--- src/rtl/flash_bus_sequencer.sv ---
// NOR-flash pin sequencer: timed cs_n/oe_n/we_n strobes for single-word requests.
// Optional busy polling after writes: define FLASH_RDY_POLL_EN.
module flash_bus_sequencer #(
  parameter int ADDR_W     = 24,
  parameter int DATA_W     = 32,
  parameter int RD_WAIT    = 4,
  parameter int WR_SETUP   = 1,
  parameter int WR_PULSE   = 3,
  parameter int WR_HOLD    = 1,
  parameter int TURNAROUND = 1,
  parameter int TMO_W      = 16
) (
  input  logic              s_axi_aclk,
  input  logic              s_axi_aresetn,
  input  logic              req_valid,
  output logic              req_ready,
  input  logic              req_we,
  input  logic [ADDR_W-1:0] req_addr,
  input  logic [DATA_W-1:0] req_wdata,
  output logic              rsp_valid,
  input  logic              rsp_ready,
  output logic [DATA_W-1:0] rsp_rdata,
  output logic              rsp_err,
  output logic [ADDR_W-1:0] flash_addr,
  output logic [DATA_W-1:0] flash_dq_o,
  output logic              flash_dq_oe,
  input  logic [DATA_W-1:0] flash_dq_i,
  output logic              flash_cs_n,
  output logic              flash_oe_n,
  output logic              flash_we_n,
  input  logic              flash_ry_by
);

  localparam logic [2:0] S_IDLE   = 3'd0;
  localparam logic [2:0] S_RD_ACC = 3'd1;
  localparam logic [2:0] S_WR_SET = 3'd2;
  localparam logic [2:0] S_WR_PUL = 3'd3;
  localparam logic [2:0] S_WR_HLD = 3'd4;
  localparam logic [2:0] S_RSP    = 3'd5;
  localparam logic [2:0] S_TURN   = 3'd6;
`ifdef FLASH_RDY_POLL_EN
  localparam logic [2:0] S_WR_POLL = 3'd7;
`endif

  function automatic int imax(int a, int b);
    return (a > b) ? a : b;
  endfunction

  // The poll start delay (2) shares the wait-state counter.
  localparam int MAXP  = imax(imax(imax(RD_WAIT, WR_SETUP),
                                   imax(WR_PULSE, WR_HOLD)),
                              imax(TURNAROUND, 2));
  localparam int CNT_W = $clog2(MAXP + 1);

  localparam logic [CNT_W-1:0] LD_RD  = CNT_W'(RD_WAIT - 1);
  localparam logic [CNT_W-1:0] LD_SET = CNT_W'(WR_SETUP - 1);
  localparam logic [CNT_W-1:0] LD_PUL = CNT_W'(WR_PULSE - 1);
  localparam logic [CNT_W-1:0] LD_HLD = CNT_W'(WR_HOLD - 1);
  localparam logic [CNT_W-1:0] LD_TA  =
    CNT_W'((TURNAROUND > 0) ? TURNAROUND - 1 : 0);

  logic [2:0]        state_q, state_d;
  logic [CNT_W-1:0]  cnt_q, cnt_d;
  logic              cnt_zero;
  logic              cs_n_q, cs_n_d;
  logic              oe_n_q, oe_n_d;
  logic              we_n_q, we_n_d;
  logic              dq_oe_q, dq_oe_d;
  logic [ADDR_W-1:0] addr_q, addr_d;
  logic [DATA_W-1:0] dq_o_q, dq_o_d;
  logic              rsp_valid_q, rsp_valid_d;
  logic [DATA_W-1:0] rdata_q, rdata_d;

`ifdef FLASH_RDY_POLL_EN
  localparam logic [TMO_W-1:0] TMO_LAST = {{(TMO_W-1){1'b1}}, 1'b0};
  localparam logic [CNT_W-1:0] LD_POLL  = CNT_W'(2);

  logic             err_q, err_d;
  logic [TMO_W-1:0] tmo_q, tmo_d;
  logic [1:0]       ry_sync_q, ry_sync_d;
`endif

  assign cnt_zero  = (cnt_q == '0);
  assign req_ready = (state_q == S_IDLE) && !rsp_valid_q;

  always_comb begin
    state_d     = state_q;
    cnt_d       = cnt_q;
    addr_d      = addr_q;
    dq_o_d      = dq_o_q;
    rsp_valid_d = rsp_valid_q;
    rdata_d     = rdata_q;
`ifdef FLASH_RDY_POLL_EN
    err_d       = err_q;
    tmo_d       = tmo_q;
    ry_sync_d   = {ry_sync_q[0], flash_ry_by};
`endif

    case (state_q)
      S_IDLE: begin
        if (req_valid && req_ready) begin
          addr_d = req_addr;
          if (req_we) begin
            dq_o_d  = req_wdata;
            state_d = S_WR_SET;
            cnt_d   = LD_SET;
          end else begin
            state_d = S_RD_ACC;
            cnt_d   = LD_RD;
          end
        end
      end
      S_RD_ACC: begin
        if (cnt_zero) begin
          rdata_d     = flash_dq_i;
          rsp_valid_d = 1'b1;
          state_d     = S_RSP;
        end else begin
          cnt_d = cnt_q - 1'b1;
        end
      end
      S_WR_SET: begin
        if (cnt_zero) begin
          state_d = S_WR_PUL;
          cnt_d   = LD_PUL;
        end else begin
          cnt_d = cnt_q - 1'b1;
        end
      end
      S_WR_PUL: begin
        if (cnt_zero) begin
          state_d = S_WR_HLD;
          cnt_d   = LD_HLD;
        end else begin
          cnt_d = cnt_q - 1'b1;
        end
      end
      S_WR_HLD: begin
        if (cnt_zero) begin
`ifdef FLASH_RDY_POLL_EN
          state_d = S_WR_POLL;
          cnt_d   = LD_POLL;
          tmo_d   = '0;
`else
          rsp_valid_d = 1'b1;
          rdata_d     = '0;
          state_d     = S_RSP;
`endif
        end else begin
          cnt_d = cnt_q - 1'b1;
        end
      end
`ifdef FLASH_RDY_POLL_EN
      S_WR_POLL: begin
        // Give the flash time to pull ry_by low before trusting it.
        if (!cnt_zero) begin
          cnt_d = cnt_q - 1'b1;
        end else if (ry_sync_q[1]) begin
          rsp_valid_d = 1'b1;
          rdata_d     = '0;
          err_d       = 1'b0;
          state_d     = S_RSP;
        end else if (tmo_q == TMO_LAST) begin
          rsp_valid_d = 1'b1;
          rdata_d     = '0;
          err_d       = 1'b1;
          state_d     = S_RSP;
        end else begin
          tmo_d = tmo_q + 1'b1;
        end
      end
`endif
      S_RSP: begin
        if (rsp_ready) begin
          rsp_valid_d = 1'b0;
`ifdef FLASH_RDY_POLL_EN
          err_d       = 1'b0;
`endif
          if (TURNAROUND == 0) begin
            state_d = S_IDLE;
          end else begin
            state_d = S_TURN;
            cnt_d   = LD_TA;
          end
        end
      end
      S_TURN: begin
        if (cnt_zero) begin
          state_d = S_IDLE;
        end else begin
          cnt_d = cnt_q - 1'b1;
        end
      end
      default: state_d = S_IDLE;
    endcase

    // Pins follow the next state so they are registered with it.
    cs_n_d  = !(state_d inside {S_RD_ACC, S_WR_SET, S_WR_PUL, S_WR_HLD});
    oe_n_d  = (state_d != S_RD_ACC);
    we_n_d  = (state_d != S_WR_PUL);
    dq_oe_d = state_d inside {S_WR_SET, S_WR_PUL, S_WR_HLD};
  end

  always_ff @(posedge s_axi_aclk) begin
    if (!s_axi_aresetn) begin
      state_q     <= S_IDLE;
      cnt_q       <= '0;
      cs_n_q      <= 1'b1;
      oe_n_q      <= 1'b1;
      we_n_q      <= 1'b1;
      dq_oe_q     <= 1'b0;
      addr_q      <= '0;
      dq_o_q      <= '0;
      rsp_valid_q <= 1'b0;
      rdata_q     <= '0;
    end else begin
      state_q     <= state_d;
      cnt_q       <= cnt_d;
      cs_n_q      <= cs_n_d;
      oe_n_q      <= oe_n_d;
      we_n_q      <= we_n_d;
      dq_oe_q     <= dq_oe_d;
      addr_q      <= addr_d;
      dq_o_q      <= dq_o_d;
      rsp_valid_q <= rsp_valid_d;
      rdata_q     <= rdata_d;
    end
  end

`ifdef FLASH_RDY_POLL_EN
  always_ff @(posedge s_axi_aclk) begin
    if (!s_axi_aresetn) begin
      err_q     <= 1'b0;
      tmo_q     <= '0;
      ry_sync_q <= '0;
    end else begin
      err_q     <= err_d;
      tmo_q     <= tmo_d;
      ry_sync_q <= ry_sync_d;
    end
  end

  assign rsp_err = err_q;
`else
  logic [TMO_W:0] unused_poll;
  assign unused_poll = {(TMO_W+1){flash_ry_by}};
  assign rsp_err     = 1'b0;
`endif

  assign rsp_valid   = rsp_valid_q;
  assign rsp_rdata   = rdata_q;
  assign flash_addr  = addr_q;
  assign flash_dq_o  = dq_o_q;
  assign flash_dq_oe = dq_oe_q;
  assign flash_cs_n  = cs_n_q;
  assign flash_oe_n  = oe_n_q;
  assign flash_we_n  = we_n_q;

endmodule
--- config.mk ---
export PLATFORM = asap7
export DESIGN_NAME = flash_bus_sequencer
export DESIGN_NICKNAME = d
export VERILOG_FILES = /design/src/rtl/flash_bus_sequencer.sv
export SDC_FILE = /design/constraint.sdc
export NUM_CORES = 1
export LEC_CHECK = 0
export BUFFER_PORTS_ARGS = -buffer_cell BUFx3_ASAP7_75t_R
export CAP_MARGIN = 20
export CORE_MARGIN = 0.5
export CORE_UTILIZATION = 51
export CORNER = WC
export CTS_CLUSTER_DIAMETER = 25
export DETAILED_ROUTE_END_ITERATION = 8
export PLACE_DENSITY = 0.77
export SLEW_MARGIN = 20
export SYNTH_ARGS = -nofsm -noshare
export SYNTH_HDL_FRONTEND = slang
export SYNTH_SLANG_ARGS = --single-unit
--- constraint.sdc ---
# times in ps, capacitances in fF
create_clock -name s_axi_aclk -period 480 [get_ports s_axi_aclk]
set_input_delay 0 -clock s_axi_aclk [delete_from_list [all_inputs] [get_ports s_axi_aclk]]
set_output_delay 0 -clock s_axi_aclk [all_outputs]
set_load 2 [all_outputs]
==> impl_metrics.toml, run 1 <==
[critical_path]
crit_path_end_kind = "flip-flop"
cp_slowest_cell = "DFFHQNx1"
crit_chain = "XNOR2x1 -> INVx1 -> AND3x1 -> BUFx6f -> AND3x1 -> BUFx2 -> OA21x2 -> BUFx2"
critPathTopFamily = "buffers and inverters"
cp_slowest_stage_delay_ps = 114
required_ps = 562
crit_fanout = 32
cp_num_buf_inv = 4
cp-start-kind = "flip-flop"
critical_path_class = "flip-flop to flip-flop"
crit_arrival_ps = 546

[routing]
drtIter0Drc = 97
vias_per_cell = 6.152
antenna_left = 0
drtPass1Iterations = 4
wl_mm = 1.740
vias = 6343
drc = 0
wl_per_cell_um = 1.688

[power]
cellInternalPower_mw = 0.6485
pwr-share-seq_pct = 33.8
switching_share_pct = 33.97
power.switching_mw = 0.3344
pwr-share-comb_pct = 55.9
ir_drop_uv = 4044
p_clk_share_pct = 10.3
cellPowerDensity_mw_per_mm2 = 9741
power_leakage_nw = 1502

[final_layout]
layout_commonest_cell = "BUFx2"
drive_above_1_share_pct = 65.47
layout_common_cells = "BUFx2 (277), BUFx3 (189), INVx1 (100)"
diodes = 0
num-fill-cells = 523
num-nets-final = 1036
syn_to_final_growth_pct = 48.23

[synthesis]
yosysUniqueCellTypes = 30
synth_cells = 562
syn_area_per_cell_um2 = 0.1213
ys_ff_latch = 99
syn_area_um2 = 68.18
yosysWarnings = 1
ys.flop_type = "DFFHQNx1"
synth_area_leaders = "DFFHQNx1 (42%), OA211x2 (10%), BUFx3 (6.4%)"
synth_top_area_cell = "DFFHQNx1"
yosysSeqAreaShare_pct = 42.34
async_flop_share_pct = 0
syn_nets = 656
synth_top_cell_area_share_pct = 42.34

[floorplanning]
die_w_um = 12.56
initial_core_util_pct = 52.27
die_h_um = 12.56
core_area_um2 = 130.4
io_pins = 189
num_rows = 42
dieArea_um2 = 157.8

[global_routing]
grt-busiest-layer = "M2"
grt_pass1_wl_mm = 2.529
first_global_vias = 5610
m4_usage_pct = 4.025
grt_max_degree = 79
overflow = 0
grtUsagem3_pct = 24.65
grt_usage_pct = 12.11
gr-usage-m2_pct = 25.37

[clocking]
cts_buffer_depth = 2
postCtsSetupBuffers = 0
htreeDepth = 3
numCtsBuffers = 9
clk_latency_ps = 96
cts_tree = "done"
cts-resized-gates = 0
postCtsHoldBufs = 153
clkSlewWorstSetupHoldPaths_ps = 41
clockRootBuffer = "BUFx4"
clock-sinks = 99

[job]
cap_violations = 0

[sta]
fin_crit_sh_pct = 96.74
setup_tns_ps = 0
rsz0062_at_grt = "false"
hold_violations = 0
worst_pin_slew_ps = 143.3
clock.fmax_ghz = 2.154
drv_slew = 0
slew-limit-headroom_pct = 55.22
period_minus_slack_ps = 464.3
setup_violations = 0
postLayoutSetupSlackWorst_ps = 15.66
skew_ps = 6.250

[status]
status = "finished, final reports clean"

[place]
place_congestion = 0.5660
dp_slack_ps = 56.24
hpwl_um = 928.6
portBuffers = 186

[hold_path]
hold_class = "input pin to flip-flop"
==> registers in the layout (all words and copies together) (netlist names) <==
| register | count |
|---|---|
| flash_dq_o | 32 |
| rsp_rdata | 32 |
| flash_addr | 24 |
| cnt_q | 3 |
| state_q | 3 |
| flash_cs_n | 1 |
| flash_dq_oe | 1 |
| flash_oe_n | 1 |
| flash_we_n | 1 |
| rsp_valid | 1 |
==> cell usage after synthesis, types with 3 or more instances <==
| cell type | count |
|---|---|
| AND2x2 | 7 |
| BUFx2 | 40 |
| BUFx6f | 8 |
| BUFx3 | 50 |
| OA21x2 | 35 |
| AO21x1 | 36 |
| AOI21x1 | 3 |
| NAND2x1 | 8 |
| DFFHQNx1 | 99 |
| NOR2x1 | 34 |
| AO32x1 | 3 |
| AND3x1 | 36 |
| OR3x1 | 3 |
| OA211x2 | 60 |
| INVx1 | 100 |
| OR2x2 | 24 |
| NAND2x2 | 3 |
==> layer usage <==
layer	up-vias	routed length, µm
M1	2507	-
M2	3230	571
M3	488	905
M4	118	179
M5	0	84
M6	0	0
M7	-	0
==> tightest hold or removal path, cell delays in order <==
cell,delay (ps)
BUFx2,23
BUFx3,44
BUFx12f,41
AND3x1,26
==> worst paths after layout <==
check	start	endpoint	slack (ps)	cells past startpoint
max	state_q[0]	rsp_rdata[14]	16	8
min	s_axi_aresetn	cnt_q[0]	15	4
max reg2reg	state_q[0]	rsp_rdata[14]	16	8
min reg2reg	cnt_q[1]	cnt_q[1]	115	2
==> power groups by stage <==
stage / registers (mW) / logic [mW] / clock network [mW]
4_1_cts: 0.332 / 0.511 / 0.102
2_1_floorplan: 0.337 / 0.412 / 0
5_1_grt: 0.336 / 0.573 / 0.107
6_report: 0.333 / 0.550 / 0.101
3_5_place_dp: 0.341 / 0.467 / 0
3_3_place_gp: 0.340 / 0.461 / 0
==> cell families after synthesis <==
| family | synth area share, % |
|---|---|
| AO/OA/AOI/OAI | 21.79 |
| XOR/XNOR | 0.4919 |
| adder cells (fa/ha/maj) | 0.1925 |
| buffers and inverters | 18.91 |
| flip-flops | 42.34 |
| other | 0.06416 |
| AND/OR/NAND/NOR | 16.21 |
==> per-stage QoR <==
step	util, %	power [mW]	hold WS, ps	cell area, µm²	cells
2_1_floorplan	-	0.7487	35.55	68.18	562
3_5_place_dp	60.95	0.8075	53.96	79.50	746
6_report	77.48	0.9843	14.84	101.1	1031
4_1_cts	70.70	0.9443	-54.54	92.22	915
3_3_place_gp	60.95	0.8011	53.80	79.50	746
5_1_grt	77.48	1.016	8.725	101.1	1031
==> final cells by class <==
cell class	instances	area (µm²)	area share, %
clock buffer	15	1.487	1.472
sequential	99	28.87	28.57
inverter	101	4.432	4.386
clock inverter	1	0.07290	0.07214
timing repair buffer	467	37.32	36.94
tie	1	0.04374	0.04328
tap	84	2.449	2.424
multi-input combinational	263	26.38	26.10
No activity file was read; power rests on OpenSTA's default activity.
==> run 2, diff against run 1 <==
Settings changed: CORE_UTILIZATION 51 to 53, CTS_BUF_LIST set to BUFx8_ASAP7_75t_R, PLACE_DENSITY 0.77 to 0.8.
Clock period 480 ps to 467 ps, I/O delays scaled along.
==> run 2 against run 1 <==
  * Highest routed layer unchanged
  * Cell count decreased by 12%
  * First-iteration DRC count decreased by 9.3%
  * Largest cell class is now flip-flops and latches
  * Die area decreased by 3.5%
==> impl_metrics.toml, run 2 (synthesis results as in run 1) <==
[final_layout]
layout_commonest_cell = "BUFx3"
diodes = 0
final_util_pct = 74.21
num-nets-final = 919
layout_common_cells = "BUFx3 (190), BUFx2 (155), INVx1 (100)"
postLayoutCellArea_um2 = 92.71
drive_above_1_share_pct = 60.36
syn_to_final_growth_pct = 35.99

[floorplanning]
dieArea_um2 = 152.3
die_w_um = 12.34
die_h_um = 12.34
initial_core_util_pct = 54.57
core_area_um2 = 124.9
num_rows = 41
io_pins = 189

[clocking]
cts_tree = "done"
numCtsBuffers = 9
cts_buffer_depth = 2
clock-sinks = 99
cts-resized-gates = 0
htreeDepth = 3
clkSlewWorstSetupHoldPaths_ps = 25
clockRootBuffer = "BUFx8"
clk_latency_ps = 76

[critical_path]
required_ps = 523
crit_arrival_ps = 472
crit_fanout = 31
cp-start-kind = "flip-flop"
critical_path_class = "flip-flop to flip-flop"
crit_path_end_kind = "flip-flop"

[routing]
wl_m2_um = 547
wl_m3_um = 725
antenna_left = 0
route.m4.wl_um = 149
wl_per_cell_um = 1.638
drtIter0Drc = 88
drtPass1Iterations = 3
vias = 5606
wl_mm = 1.486
vias_per_cell = 6.181
drc = 0

[power]
ir_drop_uv = 7830
p_clk_share_pct = 12.1
cellPowerDensity_mw_per_mm2 = 10360
pwr-share-seq_pct = 35.7
switching_share_pct = 33.12
power_leakage_nw = 1326
cellInternalPower_mw = 0.6408
pwr-share-comb_pct = 52.1
fin_total_pwr_mw = 0.9601
power.switching_mw = 0.3180

[global_routing]
grt_pass1_wl_mm = 2.358
grt_max_degree = 78
overflow = 0
first_global_vias = 5472
grt_usage_pct = 11.80

[place]
place_congestion = 0.5740
portBuffers = 186
postPlaceCellArea_um2 = 79.48
hpwl_um = 932.8

[sta]
setup_violations = 0
period_minus_slack_ps = 415.8
fin_crit_sh_pct = 89.03
hold_ws_ps = 3.160
setup_tns_ps = 0
slew-limit-headroom_pct = 50.94
rsz0062_at_grt = "false"
hold_violations = 0
worst_pin_slew_ps = 157.0
clock.fmax_ghz = 2.405
drv_slew = 0
skew_ps = 3.883

[job]
cap_violations = 0

[hold_path]
hold_class = "input pin to flip-flop"

[status]
status = "finished, final reports clean"
## run 2: changes by cell type in the layout (fill, tap and decap cells not counted), moves of 2 or more
cell	delta
BUFx4f	-3
BUFx5	+2
BUFx8	+10
BUFx4	-9
BUFx2	-122
## run 2: per-stage QoR
step | worst slack [ps] | instances
2_1_floorplan | 87.72 | 562
3_3_place_gp | 56.11 | 744
3_5_place_dp | 51.58 | 744
4_1_cts | 52.42 | 899
5_1_grt | 39.29 | 907
6_report | 51.21 | 907
## run 2: cell type report
class	count	area, µm²
clock buffers	10	1.750
clock inverters	1	0.05832
fillers	553	32.22
inverters	101	4.432
multi-input cells	263	26.38
flip-flops and latches	99	28.87
well taps	82	2.391
tie cells	1	0.04374
repair buffers	350	28.80
## run 2: path summary, 6_finish.rpt
path,startpoint,endpoint,slack [ps],cells past startpoint
max,state_q[1],flash_addr[4],51,4
min,flash_dq_i[7],rsp_rdata[7],3,4
max reg2reg,state_q[1],flash_addr[4],51,4
min reg2reg,cnt_q[1],cnt_q[1],113,2
## run 2: power by group through the flow
| stage | sequential [mW] | clock (mW) | combinational, mW |
|---|---|---|---|
| finish | 0.343 | 0.116 | 0.500 |
| global route | 0.346 | 0.123 | 0.523 |
| CTS | 0.343 | 0.118 | 0.497 |
| detailed placement | 0.350 | 0 | 0.480 |
| global placement | 0.350 | 0 | 0.474 |
| floorplan | 0.347 | 0 | 0.423 |
## run 2: metal layers
metal | global-route usage (%) | share of wire [%] | up-vias
M6 | 0 | 0 | 0
M4 | 3.444 | 10 | 99
M7 | 0 | 0 | -
M1 | - | - | 2268
M3 | 24.13 | 49 | 406
M2 | 25.83 | 37 | 2833
M5 | 4.416 | 4.2 | 0
## run 2: what timing repair did
item                       4_1_cts  5_1_grt
setup buffers                    0        0
setup endpoints to repair        0        0
hold endpoints to repair        88       18
hold buffers                   144        6
## run 2: worst max-delay path: stages (launching register included)
cell and delay, ps:
DFFHQNx1 120, AND5x2 77, BUFx2 95, OR2x2 59, OA211x2 40
==> run 3, diff against run 2 <==
Settings changed: BUFFER_PORTS_ARGS -buffer_cell BUFx3_ASAP7_75t_R to -buffer_cell BUFx4_ASAP7_75t_R, CORE_UTILIZATION 53 to 51, CTS_BUF_LIST BUFx8_ASAP7_75t_R to not set, PLACE_DENSITY 0.8 to 0.77.
==> run 3 against run 2 <==
  * Sequential power about the same
  * Critical path depth is 1 higher
  * Non-clock buffer count increased by 25
  * Critical path type unchanged
  * Largest cell class is now non-clock buffers
==> impl_metrics.toml, run 3 (synthesis results as in run 1) <==
[global_routing]
grt_pass1_wl_mm = 2.514
overflow = 0
grt_max_degree = 97
grt_usage_pct = 12.00
first_global_vias = 5707

[critical_path]
cp_slowest_cell = "DFFHQNx1"
critical_path_class = "flip-flop to flip-flop"
crit_arrival_ps = 516
crit_fanout = 40
cp_slowest_stage_delay_ps = 122
crit_chain = "AND5x2 -> BUFx3 -> OR2x2 -> OA211x2 -> BUFx2"
reg2reg_depth = 5
crit_path_end_kind = "flip-flop"
required_ps = 544
cp-start-kind = "flip-flop"

[place]
hpwl_um = 920.1
place_congestion = 0.5565
dp_cells = 744
portBuffers = 186
dp_slack_ps = 38.19

[routing]
wl_per_cell_um = 1.670
drc = 0
drtPass1Iterations = 4
wl_m2_um = 552
antenna_left = 0
vias_per_cell = 6.188
wl_mm = 1.568
route.m4.wl_um = 143
drtIter0Drc = 68
vias = 5811
wl_m3_um = 794

[sta]
clock.fmax_ghz = 2.277
fin_crit_sh_pct = 94.04
slew-limit-headroom_pct = 16.43
postLayoutSetupSlackWorst_ps = 27.84
setup_tns_ps = 0
drv_slew = 0
period_minus_slack_ps = 439.2
hold_ws_ps = 8.701
hold_violations = 0
skew_ps = 6.691
rsz0062_at_grt = "false"
worst_pin_slew_ps = 267.4
setup_violations = 0

[clocking]
postCtsHoldBufs = 154
clkSlewWorstSetupHoldPaths_ps = 39
postCtsSetupBuffers = 0
numCtsBuffers = 9
clk_latency_ps = 96
cts_tree = "done"
htreeDepth = 3
cts-resized-gates = 0
clockRootBuffer = "BUFx4"
cts_buffer_depth = 2
clock-sinks = 99

[job]
cap_violations = 0

[status]
status = "finished, final reports clean"

[final_layout]
num-nets-final = 944
finalNonFillerCells = 939
drive_above_1_share_pct = 61.75
diodes = 0
layout_commonest_cell = "BUFx4"
layout_common_cells = "BUFx4 (195), BUFx2 (185), INVx1 (100)"
num-fill-cells = 601
syn_to_final_growth_pct = 42.39

[power]
fin_total_pwr_mw = 0.9842
ir_drop_uv = 4050
cellPowerDensity_mw_per_mm2 = 10140
power_leakage_nw = 1420

[hold_path]
holdPathStages = 4
hold_class = "input pin to flip-flop"

[floorplanning]
die_h_um = 12.56
core_area_um2 = 130.4
io_pins = 189
dieArea_um2 = 157.8
die_w_um = 12.56
num_rows = 42
initial_core_util_pct = 52.27
## run 3: changes by cell type in the layout (fill, tap and decap cells not counted), sizes merged
cell	before	now
BUF	360	389
INV	102	103
## run 3: metrics by stage
step	utilization [%]	area (µm²)
after floorplan	-	68.18
after global placement	62.88	82.01
after detailed placement	62.88	82.01
after CTS	73.03	95.25
after global routing	74.42	97.07
final	74.42	97.07
## run 3: routing by layer
metal	GRT usage (%)	up-vias	share of wire [%]
M6	0	0	0
M5	5.147	2	4.9
M1	-	2323	-
M4	3.752	110	9.1
M2	24.87	2964	35
M7	0	-	0
M3	24.79	412	51
## run 3: cell type report
type                            count  area, µm²  share of cell area [%]
Sequential cell                    99      28.87                   29.74
Clock buffer                       14      1.866                   1.923
Multi-Input combinational cell    263      26.38                   27.17
Tap cell                           84      2.449                   2.523
Inverter                          101      4.432                   4.566
Timing Repair Buffer              375      32.89                   33.88
Tie cell                            1    0.04374                 0.04506
Clock inverter                      2     0.1458                  0.1502
## run 3: power breakdown
| part | switching [mW] | internal [mW] |
|---|---|---|
| combinational | 0.229 | 0.288 |
| sequential | 0.0302 | 0.311 |
| clock | 0.0637 | 0.0601 |
| total | 0.323 | 0.660 |
## run 3: path summary, 6_finish.rpt
check                                      to       start  slack, ps
worst min-delay path                rsp_valid   rsp_ready          9
worst max register to register  flash_addr[0]  state_q[2]         28
worst max-delay path            flash_addr[0]  state_q[2]         28
worst min register to register       cnt_q[1]    cnt_q[1]        114
## run 3: worst max-delay path: cells and delay by family, from the launching register on
family,cells,cell delay (ps)
simple gates,2,139
flops,1,122
buf+inv,2,115
compound gates,1,38
